==> config.mk <==
export PLATFORM = asap7
export DESIGN_NAME = frame_color_analyzer_flat
export DESIGN_NICKNAME = d
export VERILOG_FILES = /design/src/rtl/frame_color_analyzer_if.sv /design/src/rtl/frame_color_analyzer.sv /design/src/flat_wrapper.sv
export SDC_FILE = /design/constraint.sdc
export NUM_CORES = 1
export LEC_CHECK = 0
export BUFFER_PORTS_ARGS = -buffer_cell BUFx2_ASAP7_75t_R
export CORE_ASPECT_RATIO = 1.1
export CORE_MARGIN = 1
export CORE_UTILIZATION = 50
export CORNER = TC
export DETAILED_ROUTE_END_ITERATION = 6
export GPL_TIMING_DRIVEN = 0
export MAX_ROUTING_LAYER = M5
export PLACE_DENSITY_LB_ADDON = 0.3
export SLEW_MARGIN = 20
export SYNTH_ARGS = -nofsm -noshare
export SYNTH_HDL_FRONTEND = slang
export SYNTH_SLANG_ARGS = --single-unit
==> constraint.sdc <==
# times in ps, capacitances in fF
create_clock -name clk -period 600 [get_ports clk]
set_clock_uncertainty 20 [all_clocks]
set_input_delay 30 -clock clk [delete_from_list [all_inputs] [get_ports clk]]
set_output_delay 30 -clock clk [all_outputs]
set_load 2 [all_outputs]
==> src/rtl/frame_color_analyzer_if.sv <==
// RAM read port plus result registers exchanged between the frame colour analyzer
// (master) and the surrounding top level / register file (slave).
interface frame_color_analyzer_if #(
    parameter int AW = 15,
    parameter int DW = 8
);
    logic          init;
    logic [DW-1:0] ram_data;
    logic [AW-1:0] ram_addr;
    logic          status;
    logic          done;
    logic [1:0]    color;
    logic [AW-1:0] cnt_red;
    logic [AW-1:0] cnt_green;
    logic [AW-1:0] cnt_blue;

    modport master (
        input  init, ram_data,
        output ram_addr, status, done, color, cnt_red, cnt_green, cnt_blue
    );

    modport slave (
        output init, ram_data,
        input  ram_addr, status, done, color, cnt_red, cnt_green, cnt_blue
    );
endinterface

==> src/rtl/frame_color_analyzer.sv <==
// Scans one RGB332 frame from the synchronous frame-buffer read port, counts red,
// green and blue pixels and publishes the counts plus the dominant colour.
module frame_color_analyzer #(
    parameter int CAM_SCREEN_X = 160,
    parameter int CAM_SCREEN_Y = 120,
    parameter int AW           = 15,
    parameter int DW           = 8,
    parameter int HI_TH3       = 5,
    parameter int LO_TH3       = 2,
    parameter int HI_TH2       = 3,
    parameter int LO_TH2       = 1,
    parameter int MIN_COUNT    = 64
) (
    input  logic                    clk,
    input  logic                    rst,
    frame_color_analyzer_if.master  bus
);
    localparam int            N       = CAM_SCREEN_X * CAM_SCREEN_Y;
    localparam logic [AW-1:0] LAST    = AW'(N - 1);
    localparam logic [AW-1:0] MIN_CNT = AW'(MIN_COUNT);
    localparam logic [2:0]    HI3     = 3'(HI_TH3);
    localparam logic [2:0]    LO3     = 3'(LO_TH3);
    localparam logic [1:0]    HI2     = 2'(HI_TH2);
    localparam logic [1:0]    LO2     = 2'(LO_TH2);

    typedef enum logic [1:0] {IDLE, READ, DRAIN, DECIDE} state_t;

    state_t        state, state_nx;
    logic          start, addr_inc, issue, load_res, last_addr;
    logic          pix_vld;
    logic [AW-1:0] acc_red, acc_green, acc_blue;
    logic [2:0]    pix_r, pix_g;
    logic [1:0]    pix_b;
    logic          is_red, is_green, is_blue;
    logic [AW-1:0] win_cnt;
    logic [1:0]    win_col;

    assign last_addr = (bus.ram_addr == LAST);

    // FSM: state register
    always_ff @(posedge clk or negedge rst) begin
        if (!rst) state <= IDLE;
        else      state <= state_nx;
    end

    // FSM: next state
    always_comb begin
        state_nx = state;
        unique case (state)
            IDLE:    if (bus.init) state_nx = READ;
            READ:    if (last_addr) state_nx = DRAIN;
            DRAIN:   state_nx = DECIDE;
            DECIDE:  state_nx = IDLE;
            default: state_nx = IDLE;
        endcase
    end

    // FSM: control strobes
    always_comb begin
        start    = (state == IDLE) && bus.init;
        issue    = (state == READ);
        addr_inc = (state == READ) && !last_addr;
        load_res = (state == DECIDE);
    end

    // Pixel classification; the three classes are tested in priority order.
    assign pix_r    = bus.ram_data[DW-1 -: 3];
    assign pix_g    = bus.ram_data[DW-4 -: 3];
    assign pix_b    = bus.ram_data[1:0];
    assign is_red   = (pix_r >= HI3) && (pix_g <= LO3) && (pix_b <= LO2);
    assign is_green = !is_red && (pix_g >= HI3) && (pix_r <= LO3) && (pix_b <= LO2);
    assign is_blue  = !is_red && !is_green && (pix_b >= HI2) && (pix_r <= LO3) && (pix_g <= LO3);

    // Strict '>' keeps the earlier colour on ties: red > green > blue.
    always_comb begin
        win_col = 2'd1;
        win_cnt = acc_red;
        if (acc_green > win_cnt) begin
            win_col = 2'd2;
            win_cnt = acc_green;
        end
        if (acc_blue > win_cnt) begin
            win_col = 2'd3;
            win_cnt = acc_blue;
        end
        if (win_cnt < MIN_CNT) win_col = 2'd0;
    end

    always_ff @(posedge clk or negedge rst) begin
        if (!rst) begin
            bus.ram_addr  <= '0;
            bus.status    <= 1'b0;
            bus.done      <= 1'b0;
            bus.color     <= 2'd0;
            bus.cnt_red   <= '0;
            bus.cnt_green <= '0;
            bus.cnt_blue  <= '0;
            pix_vld       <= 1'b0;
            acc_red       <= '0;
            acc_green     <= '0;
            acc_blue      <= '0;
        end else begin
            // RAM answers one clock after the address, so validity trails issue by one.
            pix_vld  <= issue;
            bus.done <= load_res;

            if (start)         bus.ram_addr <= '0;
            else if (addr_inc) bus.ram_addr <= bus.ram_addr + 1'b1;
            else if (load_res) bus.ram_addr <= '0;

            if (start)         bus.status <= 1'b1;
            else if (load_res) bus.status <= 1'b0;

            if (start) begin
                acc_red   <= '0;
                acc_green <= '0;
                acc_blue  <= '0;
            end else if (pix_vld) begin
                if (is_red)   acc_red   <= acc_red + 1'b1;
                if (is_green) acc_green <= acc_green + 1'b1;
                if (is_blue)  acc_blue  <= acc_blue + 1'b1;
            end

            if (load_res) begin
                bus.color     <= win_col;
                bus.cnt_red   <= acc_red;
                bus.cnt_green <= acc_green;
                bus.cnt_blue  <= acc_blue;
            end
        end
    end
endmodule

==> src/flat_wrapper.sv <==
// flat-port wrapper written by rule: the top's interface ports become plain ports
module frame_color_analyzer_flat 
#(
    parameter int CAM_SCREEN_X = 160,
    parameter int CAM_SCREEN_Y = 120,
    parameter int AW           = 15,
    parameter int DW           = 8,
    parameter int HI_TH3       = 5,
    parameter int LO_TH3       = 2,
    parameter int HI_TH2       = 3,
    parameter int LO_TH2       = 1,
    parameter int MIN_COUNT    = 64
)
  (clk, rst, bus_init, bus_ram_data, bus_ram_addr, bus_status, bus_done, bus_color, bus_cnt_red, bus_cnt_green, bus_cnt_blue);
  frame_color_analyzer_if #(.AW(AW), .DW(DW)) bus_i ();
  input  logic clk;
  input  logic rst;
  input wire logic [$bits(bus_i.init)-1:0] bus_init;
  input wire logic [$bits(bus_i.ram_data)-1:0] bus_ram_data;
  output wire logic [$bits(bus_i.ram_addr)-1:0] bus_ram_addr;
  output wire logic [$bits(bus_i.status)-1:0] bus_status;
  output wire logic [$bits(bus_i.done)-1:0] bus_done;
  output wire logic [$bits(bus_i.color)-1:0] bus_color;
  output wire logic [$bits(bus_i.cnt_red)-1:0] bus_cnt_red;
  output wire logic [$bits(bus_i.cnt_green)-1:0] bus_cnt_green;
  output wire logic [$bits(bus_i.cnt_blue)-1:0] bus_cnt_blue;
  assign bus_i.init = bus_init;
  assign bus_i.ram_data = bus_ram_data;
  assign bus_ram_addr = bus_i.ram_addr;
  assign bus_status = bus_i.status;
  assign bus_done = bus_i.done;
  assign bus_color = bus_i.color;
  assign bus_cnt_red = bus_i.cnt_red;
  assign bus_cnt_green = bus_i.cnt_green;
  assign bus_cnt_blue = bus_i.cnt_blue;
  frame_color_analyzer #(.CAM_SCREEN_X(CAM_SCREEN_X), .CAM_SCREEN_Y(CAM_SCREEN_Y), .AW(AW), .DW(DW), .HI_TH3(HI_TH3), .LO_TH3(LO_TH3), .HI_TH2(HI_TH2), .LO_TH2(LO_TH2), .MIN_COUNT(MIN_COUNT)) u_core (.clk(clk), .rst(rst), .bus(bus_i));
endmodule
======== Word level (Yosys, flattened, before mapping) ========
Index checks and enable logic that the tools add are counted.
Widths: inputs -> output; s select.
operators by class
  $add $sub $neg .......................... 4
  order comparisons ....................... 9
  equal/unequal tests ..................... 6
  muxes and demuxes ....................... 22
  reductions and logical operators ........ 25
operators with widths
  kind                   count
  $mux 15                14
  $add 15x1->15 const B  4
  $gt 15x15->1           2
  $eq 15x15->1 const B   1
  $lt 15x7->1 const B    1
  $logic_and 1x1->1      11
  $mux 2                 5
  $reduce_bool 2->1      5
  $pmux 2 s4             1
  $reduce_and 2->1       4
  $ge 3x3->1 const B     2
  $le 3x2->1 const B     2
  $eq 2x2->1 const B     2
  $ne 2x2->1 const B     2
  $logic_not 1->1        3
  $reduce_bool 3->1      1
  $eq 2x1->1 const B     1
  $ge 2x2->1 const B     1
  $le 2x1->1 const B     1
  $logic_not 2->1        1
  $mux 1                 2
word-level totals
  register bits after elaboration ......... 112
  bits of input ports ..................... 11
  output and inout port bits .............. 64
  word-level logic and storage cells ...... 78

======== Logic depth before layout (Yosys ltp) ========
Gate-level depths: netlist of run 1.
  depth after elaboration ................. 15
  gate-level depth with buffers ........... 14

======== Worst setup path after synthesis of run 1 ========
No wires, ideal clock.
  path kind ............................... register to register
  start ................................... reg u_core.acc_red[5]
  end ..................................... reg, netlist name u_core.bus.color[0]
  library setup time ...................... 19.0 ps
  arrival time ............................ 459.4 ps
  required time ........................... 561.0 ps
  setup slack ............................. 101.6 ps
  cell stages (with the launch flop) ...... 15
  path through ............................ DFFASRHQNx1 BUFx2 XNOR2x2 AND2x2 AO32x1 AO31x2 AO211x2 BUFx3 AO22x1 AND2x2 AND5x1 AND4x1 AO21x1 OR2x2 AO211x2
on the way
  word-level cells in the longest chain between the ends .. 6
  elaborated cells between the ends (all ways) .. 8
  classes of those cells .................. order compare: 3; mux: 5
RTL lines
  element                   RTL line                     RTL
  start: declaration        frame_color_analyzer.sv:31   logic [AW-1:0] acc_red, acc_green, acc_blue;
  start signal: assignment  frame_color_analyzer.sv:119  if (is_red) acc_red <= acc_red + 1'b1;
  $gt 15x15->1              frame_color_analyzer.sv:78   if (acc_green > win_cnt) begin
  $mux 15                   frame_color_analyzer.sv:78
  $gt 15x15->1              frame_color_analyzer.sv:82   if (acc_blue > win_cnt) begin
  $mux 15                   frame_color_analyzer.sv:82
  $lt 15x7->1               frame_color_analyzer.sv:86   if (win_cnt < MIN_CNT) win_col = 2'd0;
  $mux 2 (*)                frame_color_analyzer.sv:86
Every way passes the cells marked *; elsewhere a longest branch is shown, timed or not.
A chain may end at the register's enable or synchronous reset.

======== Worst setup path after layout of run 1 ========
  start ................................... reg u_core.acc_red[11]
  end ..................................... reg, netlist name u_core.bus.color[0]
on the way
  word-level cells in the longest chain between the ends .. 6
  elaborated cells between the ends (all ways) .. 8
  classes of those cells .................. order compare: 3; mux: 5
RTL lines
  element       RTL line
  $gt 15x15->1  frame_color_analyzer.sv:78
  $mux 15       frame_color_analyzer.sv:78
  $gt 15x15->1  frame_color_analyzer.sv:82
  $mux 15       frame_color_analyzer.sv:82
  $lt 15x7->1   frame_color_analyzer.sv:86
  $mux 2 (*)    frame_color_analyzer.sv:86
Marked as above.

==> results of run 1 <==
[layout make-up]
type | instances | area, sq um | area share (%)
flip-flops and latches | 112 | 42.5 | 36.2
well taps | 108 | 3.15 | 2.69
inverters | 106 | 4.64 | 3.96
tie cells | 112 | 4.90 | 4.18
clock buffers | 11 | 1.20 | 1.02
clock inverters | 5 | 0.481 | 0.411
repair buffers | 87 | 6.98 | 5.96
plain buffers | 57 | 4.23 | 3.61
multi-input cells | 472 | 49.1 | 41.9
[synthesized netlist by cell type (all sizes together), types with 2 or more instances]
cell,number
MAJ,2
AOI221,3
OR3,37
AO32,10
NAND2,93
AOI211,3
INV,106
AO21,30
OR2,29
AO22,9
AO31,2
NOR2,11
OAI22,2
AO211,4
DFFASRHQN,112
AND2,25
OR5,3
OA221,2
XOR2,2
OAI21,20
OR4,12
AND4,8
OA21,59
AND3,53
AND5,5
BUF,57
AO221,3
OA211,12
XNOR2,28
[critical path, stage by stage (launching register included)]
cell and delay, ps:
DFFASRHQNx1 60, BUFx2 34, XNOR2x2 33, AND4x1 36, AND5x2 46, NAND2x1 17
BUFx2 33, NAND2x1 47, OA211x2 44, AND4x1 38, AND5x1 44, AO21x1 26
OR2x2 24, AO211x2 28
[repair_timing]
| item | CTS | global route |
|---|---|---|
| hold buffers | 11 | 0 |
| resized for setup | 0 | 0 |
| hold endpoints to repair | 63 | 0 |
[final timing paths]
kind / from / to / slack, ps / cells past startpoint
worst max-delay path: u_core.acc_red[11] / u_core.bus.color[0] / 46 / 13
worst min-delay path: bus_init / u_core.bus.ram_addr[9] / 2 / 5
worst max register to register: u_core.acc_red[11] / u_core.bus.color[0] / 46 / 13
worst min register to register: u_core.bus.status / u_core.bus.status / 37 / 1
max in group asynchronous: rst / u_core.acc_blue[11] / 482 / 5
min in group asynchronous: rst / u_core.bus.cnt_red[6] / 3 / 5
[sequential cells by signal, summed over array words and instances (netlist names)]
signal,flops
u_core.bus.cnt_blue,15
u_core.bus.ram_addr,15
u_core.acc_blue,15
u_core.pix_vld,1
u_core.bus.done,1
u_core.bus.color,2
u_core.bus.cnt_green,15
u_core.acc_red,15
u_core.bus.cnt_red,15
u_core.bus.status,1
u_core.state,2
u_core.acc_green,15
[kinds of logic (layout without fill, tap and decap cells)]
family,Yosys count,count (layout),share of synthesized area (%)
AOI/OAI and AO/OA,162,162,18.8
xor gates and xnor gates,30,30,4.80
adders and majority gates,2,2,0.261
buffers and inverters,163,266,8.82
DFF,112,112,42.3
other,1,112,0.0435
and+or+nand+nor,278,278,25.0
[power by group through the flow]
stage	logic (mW)	registers, mW	clock network [mW]
after global placement	0.405	0.232	0
after detailed placement	0.410	0.232	0
after CTS	0.412	0.226	0.119
after floorplan	0.367	0.229	0
final	0.416	0.226	0.117
after global routing	0.432	0.228	0.125
[layer usage]
metal / part of all wire [%] / global-route usage [%] / vias to the layer above
M7: 0 / - / -
M6: 0 / - / 0
M5: 2.3 / 2.13 / 0
M4: 7.6 / 2.05 / 51
M3: 51 / 19.6 / 395
M2: 39 / 21.3 / 3960
M1: - / - / 2777
[stage by stage]
step | setup slack, ps | util (%) | hold slack [ps]
6_report | 46.4 | 59.8 | 2.49
5_1_grt | 33.3 | 59.8 | 0.187
4_1_cts | 51.9 | 59.8 | 0.495
3_5_place_dp | 59.6 | 58.5 | 29.5
3_3_place_gp | 59.0 | 58.1 | 37.2
2_1_floorplan | 102 | - | -11.2
==> reports/summary.json, run 1 <==
{
  "yosysSeqAreaShare_pct": 42.3,
  "die_w_microns": 15.5,
  "routed-wl-m3_microns": 1010,
  "synthesis.instances": 748,
  "combPwrFrac_pct": 54.8,
  "async_reset_ff_share_pct": 100,
  "layoutNonFillerInstCount": 1070,
  "port-buffer-count": 74,
  "dpl.hpwl_microns": 1480,
  "cts.path.max_buffers": 2,
  "gp_routability_congestion": 0.585,
  "critical_path_required_ps": 632,
  "post-cts-setup-buffer-count": 0,
  "rsz0062_at_grt": "false",
  "clk-insertion-delay-late_ps": 70,
  "grt_pass1_vias": 6618,
  "report.final.slew_viol_count": 0,
  "finalWorstPathRequiredPeriod_ps": 554,
  "first_iter_violations": 189,
  "ant_cells": 0,
  "place_area_sq_um": 115,
  "post_synth_cell_types": 38,
  "num_rows": 54,
  "path_clk_slew_ps": 35,
  "stdcell_area_sq_um": 117,
  "cts_made_buffers": 9,
  "nNetsFinal": 968,
  "initial_utilization_pct": 51.3,
  "syn-mean-instance-area_sq_um": 0.134,
  "final_antenna_net_count": 0,
  "layout_commonest_cell": "BUFx2",
  "internal_power_mw": 0.449,
  "wl_per_cell_microns": 1.85,
  "synth_warnings": 1,
  "layout_stage_area_growth_over_the_synthesis_result_pct": 16.6,
  "num_io_pins": 75,
  "cts_tree": "done",
  "cell_types_with_the_largest_area_share_after_synthesis": "DFFASRHQNx1, NAND2x1, OA21x2, AND3x1, INVx1",
  "timing.final.hold_violations": 0,
  "route.detailed.vias_per_inst": 6.71,
  "wl_m4_microns": 150,
  "wl_m2_microns": 775,
  "synthesized_area_sq_um": 100,
  "grt_usage_pct": 12.1,
  "power_mw": 0.758,
  "htree_num_levels": 3,
  "grt_first_pass_wirelength_microns": 3180,
  "routed-via-count": 7183,
  "grt-ovfl-total": 0,
  "p_leak_nw": 93.8,
  "detail_route.first_pass.iterations": 4,
  "final_cell_mix": "BUFx2, DFFASRHQNx1, TIEHIx1, INVx1, NAND2x1",
  "seqPwrFrac_pct": 29.8,
  "setup_total_negative_slack_ps": 0,
  "ys_seq_elements": 112,
  "timing.critical_path.fanout_max": 10,
  "die_area_sq_um": 262,
  "final_min_period_over_clock_period_pct": 92.3,
  "count_of_max_cap_constraint_violations": 0,
  "clock-root-buffer": "BUFx4",
  "core-area_sq_um": 196,
  "hold_path_class": "in -> reg",
  "run_status": "complete, no violations",
  "pwr-share-clk_pct": 15.4,
  "drcViolationCount": 0,
  "yosys.area.top_type_share_pct": 42.3,
  "synth_flop_cell": "DFFASRHQNx1",
  "cp-start-kind": "register",
  "drive_gt1_share_pct": 33.9,
  "nFillCells": 1128,
  "synth_area_leader_cell": "DFFASRHQNx1",
  "wirelength_microns": 1980,
  "setup.worst_path.end_class": "register",
  "timing.final.setup_violations": 0,
  "timing.setup.critical_path_class": "reg -> reg",
  "peakVddDrop_v": 0.00209,
  "max_clock_freq_mhz": 1810,
  "worst_slew_margin_rel_pct": 53.8,
  "grt_start_max_net_pins": 48,
  "die_h_microns": 16.9,
  "pwr_density_nw_per_um2": 6470,
  "cp_data_arrival_time_ps": 586,
  "total_switching_power_mw": 0.309,
  "power.share.switching_pct": 40.8,
  "worst-slew-pin-transition_ps": 148,
  "dp_cells": 1043,
  "clock_sinks": 112
}
(Power assumes the default switching activity.)
==> run 2, diff against run 1 <==
Settings changed: CAP_MARGIN set to 20, CORE_UTILIZATION 50 to 60.
==> reports/summary.json, run 2 (same netlist as run 1, synthesis figures left out) <==
{
  "final_min_period_over_clock_period": {"value": 91.6, "unit": "%", "change": "-0.67 points"},
  "routed-wl-m3": {"value": 1020, "unit": "microns", "change": "+0.99%"},
  "timing.critical_path.fanout_max": {"value": 10, "change": "unchanged"},
  "wl_per_cell": {"value": 1.83, "unit": "microns", "change": "-1.3%"},
  "report.final.slew_viol_count": {"value": 0, "change": "unchanged"},
  "cts_resized": {"value": 0, "change": "unchanged"},
  "wl_m4": {"value": 173, "unit": "microns", "change": "+15%"},
  "critical_path_required": {"value": 631, "unit": "ps", "change": "about the same"},
  "setup.worst_path.end_class": "register",
  "max_clock_freq": {"value": 1820, "unit": "MHz", "change": "+0.74%"},
  "cts.path.max_buffers": {"value": 2, "change": "unchanged"},
  "drive_gt1_share": {"value": 33.8, "unit": "%", "change": "-0.069 points"},
  "first_iter_violations": {"value": 199, "change": "+5.3%"},
  "dp_slack": {"value": 63.8, "unit": "ps", "change": "+4.22 ps"},
  "cp_data_arrival_time": {"value": 581, "unit": "ps", "change": "-5 ps"},
  "count_of_max_cap_constraint_violations": {"value": 0, "change": "unchanged"},
  "final_antenna_net_count": {"value": 0, "change": "unchanged"},
  "setup_total_negative_slack": {"value": 0, "unit": "ps", "change": "unchanged"},
  "path_clk_slew": {"value": 30, "unit": "ps", "change": "-5 ps"},
  "cts_made_buffers": {"value": 9, "change": "unchanged"},
  "timing.final.setup_violations": {"value": 0, "change": "unchanged"},
  "layout_commonest_cell": "BUFx2",
  "timing.setup.critical_path_class": "reg -> reg",
  "clock-root-buffer": "BUFx4",
  "wl_m2": {"value": 694, "unit": "microns", "change": "-10%"},
  "nFillCells": {"value": 922, "change": "-18%"},
  "grt_pass1_vias": {"value": 6715, "change": "+1.5%"},
  "num_io_pins": {"value": 75, "change": "unchanged"},
  "rsz0062_at_grt": "false",
  "dpl.hpwl": {"value": 1460, "unit": "microns", "change": "-1.1%"},
  "hold_path_class": "in -> reg",
  "finalWorstPathRequiredPeriod": {"value": 550, "unit": "ps", "change": "-4.05 ps"},
  "cts_tree": "done",
  "top_layer": "M5",
  "post-cts-setup-buffer-count": {"value": 0, "change": "unchanged"},
  "clock_sinks": {"value": 112, "change": "unchanged"},
  "final_cell_mix": "BUFx2, DFFASRHQNx1, TIEHIx1, INVx1, NAND2x1",
  "num_rows": {"value": 49, "change": "-9.3%"},
  "layout_setup_ws": {"value": 50.4, "unit": "ps", "change": "+4.05 ps"},
  "ant_cells": {"value": 0, "change": "unchanged"},
  "dp_cells": {"value": 1033, "change": "-0.96%"},
  "route.detailed.vias_per_inst": {"value": 6.87, "change": "+2.4%"},
  "layoutNonFillerInstCount": {"value": 1059, "change": "-1.0%"},
  "timing.final.hold_violations": {"value": 0, "change": "unchanged"},
  "initial_utilization": {"value": 61.7, "unit": "%", "change": "+10 points"},
  "p_leak": {"value": 94.6, "unit": "nW", "change": "+0.90%"},
  "die_w": {"value": 14.3, "unit": "microns", "change": "-7.6%"},
  "detail_route.first_pass.iterations": {"value": 3, "change": "-1"},
  "core-area": {"value": 163, "unit": "sq um", "change": "-17%"},
  "worst-slew-pin-transition": {"value": 110, "unit": "ps", "change": "-37.5 ps"},
  "gp_routability_congestion": {"value": 0.630, "change": "+7.6%"},
  "grt-ovfl-total": {"value": 0, "change": "unchanged"},
  "cp-start-kind": "register",
  "pwr_density": {"value": 6600, "unit": "nW/um^2", "change": "+2.0%"},
  "wirelength": {"value": 1930, "unit": "microns", "change": "-2.3%"},
  "grt_first_pass_wirelength": {"value": 3130, "unit": "microns", "change": "-1.5%"},
  "nNetsFinal": {"value": 967, "change": "-0.10%"},
  "clk-insertion-delay-late": {"value": 69, "unit": "ps", "change": "about the same"},
  "port-buffer-count": {"value": 74, "change": "unchanged"},
  "layout_stage_area_growth_over_the_synthesis_result_pct": 16.7,
  "worst_slew_margin_rel": {"value": 65.5, "unit": "%", "change": "+12 points"},
  "peakVddDrop": {"value": 0.00236, "unit": "V", "change": "+12%"},
  "grt_usage": {"value": 13.8, "unit": "%", "change": "+1.7 points"},
  "grt_start_max_net_pins": {"value": 48, "change": "unchanged"},
  "run_status": "complete, no violations",
  "place_area": {"value": 114, "unit": "sq um", "change": "-0.15%"},
  "routed-via-count": {"value": 7280, "change": "+1.4%"},
  "die_h": {"value": 15.6, "unit": "microns", "change": "-7.7%"},
  "die_area": {"value": 223, "unit": "sq um", "change": "-15%"},
  "drcViolationCount": {"value": 0, "change": "unchanged"},
  "stdcell_area": {"value": 117, "unit": "sq um", "change": "+0.14%"},
  "cts.hold.buffers_added": {"value": 10, "change": "-1"},
  "htree_num_levels": {"value": 3, "change": "unchanged"}
}
-- run 2: cell types whose count changed in the layout (fill, tap and decap cells not counted), sizes merged --
| cell | delta |
|---|---|
| INV | -3 |
| BUF | +2 |
-- run 2: final timing paths --
| path | cells past startpoint | slack (ps) | startpoint | end |
|---|---|---|---|---|
| max in group asynchronous | 5 | 506 | rst | u_core.acc_green[7] |
| min in group asynchronous | 5 | 11 | rst | u_core.bus.cnt_red[9] |
| setup / recovery | 13 | 50 | u_core.acc_red[12] | u_core.bus.color[0] |
| hold reg to reg | 1 | 36 | u_core.bus.status | u_core.bus.status |
| hold / removal | 5 | 2 | bus_ram_data[4] | u_core.acc_green[0] |
| setup reg to reg | 13 | 50 | u_core.acc_red[12] | u_core.bus.color[0] |
-- run 2: critical path, cell delays in order (launching register included) --
cell         delay, ps
DFFASRHQNx1         59
BUFx2               35
XNOR2x2             34
AND4x1              38
AND5x2              46
NAND2x1             17
BUFx2               34
NAND2x1             45
OA211x2             43
AND4x1              38
AND5x1              43
AO21x1              25
OR2x2               24
AO211x2             27
-- run 2: power by group --
group | internal (mW) | switching, mW | total, mW
sequential | 0.206 | 0.0197 | 0.226
clock | 0.0622 | 0.0711 | 0.133
combinational | 0.202 | 0.212 | 0.415
total | 0.471 | 0.303 | 0.774
-- run 2: layout make-up --
class | instances | area [sq um] | area share (%)
Multi-Input combinational cell | 472 | 49.1 | 41.9
Sequential cell | 112 | 42.5 | 36.2
Timing Repair Buffer | 86 | 7.03 | 5.99
Tie cell | 112 | 4.90 | 4.18
Inverter | 106 | 4.64 | 3.95
Buffer | 57 | 4.23 | 3.60
Tap cell | 98 | 2.86 | 2.44
Clock buffer | 14 | 1.91 | 1.63
Clock inverter | 2 | 0.175 | 0.149
-- run 2: stage by stage --
stage | power, mW | utilization, % | hold slack (ps)
after floorplan | 0.596 | - | -11.2
after global placement | 0.635 | 69.7 | 37.3
after detailed placement | 0.642 | 70.3 | 22.3
after CTS | 0.772 | 72.0 | 0.994
after global routing | 0.799 | 72.0 | 1.04
final | 0.774 | 72.0 | 1.57
-- run 2: metal layers --
layer | GRT usage [%] | vias to the layer above
M7 | - | -
M6 | - | 0
M5 | 2.80 | 0
M4 | 1.91 | 58
M3 | 22.9 | 457
M2 | 23.8 | 3990
M1 | - | 2775
==> run 3, diff against run 2 <==
Settings changed: CORE_UTILIZATION 60 to 65.
Clock period 600 ps to 671 ps, I/O delays scaled along.
==> reports/summary.json, run 3 (same netlist as run 1, synthesis figures left out) <==
{
  "layout_commonest_cell": "BUFx2",
  "clk-insertion-delay-late": {"value": 70, "unit": "ps", "change": "about the same"},
  "gp_routability_congestion": {"value": 0.617, "change": "-2.1%"},
  "port-buffer-count": {"value": 74, "change": "unchanged"},
  "grt_start_max_net_pins": {"value": 49, "change": "+2.1%"},
  "die_area": {"value": 208, "unit": "sq um", "change": "-6.7%"},
  "drcViolationCount": {"value": 0, "change": "unchanged"},
  "path_clk_slew": {"value": 34, "unit": "ps", "change": "+4 ps"},
  "hold_path_depth": {"value": 5, "change": "unchanged"},
  "die_w": {"value": 13.9, "unit": "microns", "change": "-3.4%"},
  "cts.path.max_buffers": {"value": 2, "change": "unchanged"},
  "nNetsFinal": {"value": 968, "change": "+0.10%"},
  "final_antenna_net_count": {"value": 0, "change": "unchanged"},
  "nFillCells": {"value": 735, "change": "-20%"},
  "dpl.hpwl": {"value": 1470, "unit": "microns", "change": "+0.88%"},
  "layoutNonFillerInstCount": {"value": 1056, "change": "-0.28%"},
  "peakVddDrop": {"value": 0.00242, "unit": "V", "change": "+2.7%"},
  "htree_num_levels": {"value": 3, "change": "unchanged"},
  "clock-root-buffer": "BUFx4",
  "place_area": {"value": 114, "unit": "sq um", "change": "-0.10%"},
  "worst_path_max_delay_cell": "DFFASRHQNx1",
  "crit_path_cell_trace": "BUFx2 > XNOR2x2 > AND4x1 > AND5x2 > NAND2x1 > BUFx2 > NAND2x1 > OA211x2 > AND4x1 > AND5x1 > AO21x1 > OR2x2 > AO211x2",
  "die_h": {"value": 15.0, "unit": "microns", "change": "-3.4%"},
  "route.detailed.vias_per_inst": {"value": 6.84, "change": "-0.46%"},
  "wirelength": {"value": 1970, "unit": "microns", "change": "+1.7%"},
  "report.final.slew_viol_count": {"value": 0, "change": "unchanged"},
  "cp-start-kind": "register",
  "total_switching_power": {"value": 0.276, "unit": "mW", "change": "-9.1%"},
  "finalWorstPathRequiredPeriod": {"value": 557, "unit": "ps", "change": "+7.20 ps"},
  "wl_m2": {"value": 692, "unit": "microns", "change": "-0.29%"},
  "routed-via-count": {"value": 7226, "change": "-0.74%"},
  "pwr-share-clk": {"value": 16.3, "unit": "%", "change": "-0.9 points"},
  "critical_path_required": {"value": 702, "unit": "ps", "change": "+71 ps"},
  "timing.critical_path.slowest_cell_delay": {"value": 61, "unit": "ps", "change": "+2 ps"},
  "grt_first_pass_wirelength": {"value": 3150, "unit": "microns", "change": "+0.70%"},
  "worst-slew-pin-transition": {"value": 116, "unit": "ps", "change": "+5.72 ps"},
  "power": {"value": 0.685, "unit": "mW", "change": "-11%"},
  "final_min_period_over_clock_period": {"value": 83.0, "unit": "%", "change": "-8.6 points"},
  "r2r_cells": {"value": 13, "change": "unchanged"},
  "worstHoldEndpoint": "u_core.bus.ram_addr[9]",
  "grt_pass1_vias": {"value": 6784, "change": "+1.0%"},
  "cts_made_buffers": {"value": 9, "change": "unchanged"},
  "cts_tree": "done",
  "min_from": "bus_init",
  "worst_r2r_endpoint": "u_core.bus.color[0]",
  "p_leak": {"value": 94.3, "unit": "nW", "change": "-0.30%"},
  "rsz0062_at_grt": "false",
  "hold_path_class": "in -> reg",
  "cts_resized": {"value": 0, "change": "unchanged"},
  "wl_per_cell": {"value": 1.86, "unit": "microns", "change": "+2.0%"},
  "drive_gt1_share": {"value": 33.9, "unit": "%", "change": "+0.069 points"},
  "timing.critical_path.fanout_max": {"value": 10, "change": "unchanged"},
  "combPwrFrac": {"value": 54.1, "unit": "%", "change": "+0.5 points"},
  "layout_stage_area_growth_over_the_synthesis_result_pct": 16.5,
  "timing.setup.critical_path_class": "reg -> reg",
  "grt-ovfl-total": {"value": 0, "change": "unchanged"},
  "worst_slew_margin_rel": {"value": 63.7, "unit": "%", "change": "-1.8 points"},
  "first_iter_violations": {"value": 181, "change": "-9.0%"},
  "pwr_density": {"value": 5850, "unit": "nW/um^2", "change": "-11%"},
  "worst_reg2reg_setup_slack": {"value": 114, "unit": "ps", "change": "+64 ps"},
  "internal_power": {"value": 0.410, "unit": "mW", "change": "-13%"},
  "setup_total_negative_slack": {"value": 0, "unit": "ps", "change": "unchanged"},
  "num_io_pins": {"value": 75, "change": "unchanged"},
  "final_cell_mix": "BUFx2, DFFASRHQNx1, TIEHIx1, INVx1, NAND2x1",
  "dp_cells": {"value": 1029, "change": "-0.39%"},
  "initial_utilization": {"value": 67.0, "unit": "%", "change": "+5.3 points"},
  "routed-wl-m3": {"value": 1050, "unit": "microns", "change": "+2.9%"},
  "count_of_max_cap_constraint_violations": {"value": 0, "change": "unchanged"},
  "seqPwrFrac": {"value": 29.5, "unit": "%", "change": "+0.3 points"},
  "core-area": {"value": 150, "unit": "sq um", "change": "-7.9%"},
  "ant_cells": {"value": 0, "change": "unchanged"},
  "power.share.switching": {"value": 40.2, "unit": "%", "change": "+1.0 points"},
  "critical_path.reg2reg.startpoint": "u_core.acc_red[12]",
  "num_rows": {"value": 47, "change": "-4.1%"},
  "cp_data_arrival_time": {"value": 588, "unit": "ps", "change": "+7 ps"},
  "wl_m4": {"value": 180, "unit": "microns", "change": "+4.0%"},
  "run_status": "complete, no violations",
  "setup.worst_path.end_class": "register",
  "max_clock_freq": {"value": 1800, "unit": "MHz", "change": "-1.3%"},
  "stdcell_area": {"value": 117, "unit": "sq um", "change": "-0.20%"},
  "timing.final.hold_violations": {"value": 0, "change": "unchanged"},
  "clock_sinks": {"value": 112, "change": "unchanged"},
  "detail_route.first_pass.iterations": {"value": 4, "change": "+1"},
  "grt_usage": {"value": 15.0, "unit": "%", "change": "+1.2 points"},
  "timing.final.setup_violations": {"value": 0, "change": "unchanged"}
}
[run 3: layer usage]
metal,share of wire (%),GRT usage (%),vias to the layer above
M6,0,-,0
M3,53,25.1,430
M4,9.2,2.42,57
M5,2.4,3.09,0
M1,-,-,2779
M7,0,-,-
M2,35,25.5,3960
[run 3: worst max path at each step]
stage / end / start
2_1_floorplan: u_core.bus.color[0] / u_core.acc_red[5]
3_3_place_gp: u_core.bus.color[1] / u_core.acc_red[12]
3_5_place_dp: u_core.bus.color[1] / u_core.acc_red[12]
4_1_cts: u_core.bus.color[0] / u_core.acc_red[12]
5_1_grt: u_core.bus.color[0] / u_core.acc_red[12]
6_report: u_core.bus.color[0] / u_core.acc_red[12]
[run 3: final cells by class]
class	count	area, sq um	share of cell area [%]
Tie cell	112	4.90	4.18
Inverter	106	4.64	3.96
Timing Repair Buffer	87	7.10	6.06
Tap cell	94	2.74	2.34
Sequential cell	112	42.5	36.3
Clock buffer	12	1.47	1.26
Clock inverter	4	0.423	0.361
Buffer	57	4.23	3.61
Multi-Input combinational cell	472	49.1	42.0
[run 3: power groups by stage]
| stage | Sequential (mW) | Combinational, mW | Clock [mW] |
|---|---|---|---|
| 6_report | 0.202 | 0.371 | 0.112 |
| 2_1_floorplan | 0.205 | 0.328 | 0 |
| 3_3_place_gp | 0.207 | 0.360 | 0 |
| 3_5_place_dp | 0.207 | 0.366 | 0 |
| 4_1_cts | 0.202 | 0.368 | 0.113 |
| 5_1_grt | 0.203 | 0.387 | 0.118 |
[run 3: per-stage QoR]
step,hold slack [ps],setup WS (ps),utilization [%]
2_1_floorplan,-7.61,173,-
3_3_place_gp,36.9,134,75.6
3_5_place_dp,24.9,128,76.2
4_1_cts,3.06,120,78.0
5_1_grt,2.08,104,78.0
6_report,5.08,114,78.0
[run 3: critical path, delay by kind of cell (launching register included)]
kind	cells	cell delay, ps
buffers and inverters	2	68
AOI/OAI and AO/OA	3	97
and+or+nand+nor	7	251
DFF	1	61
xor gates and xnor gates	1	34
[run 3: timing repair]
action / in CTS / in global routing
hold endpoints to repair: 117 / 0
hold buffers: 11 / 0
setup buffers: 0 / 0
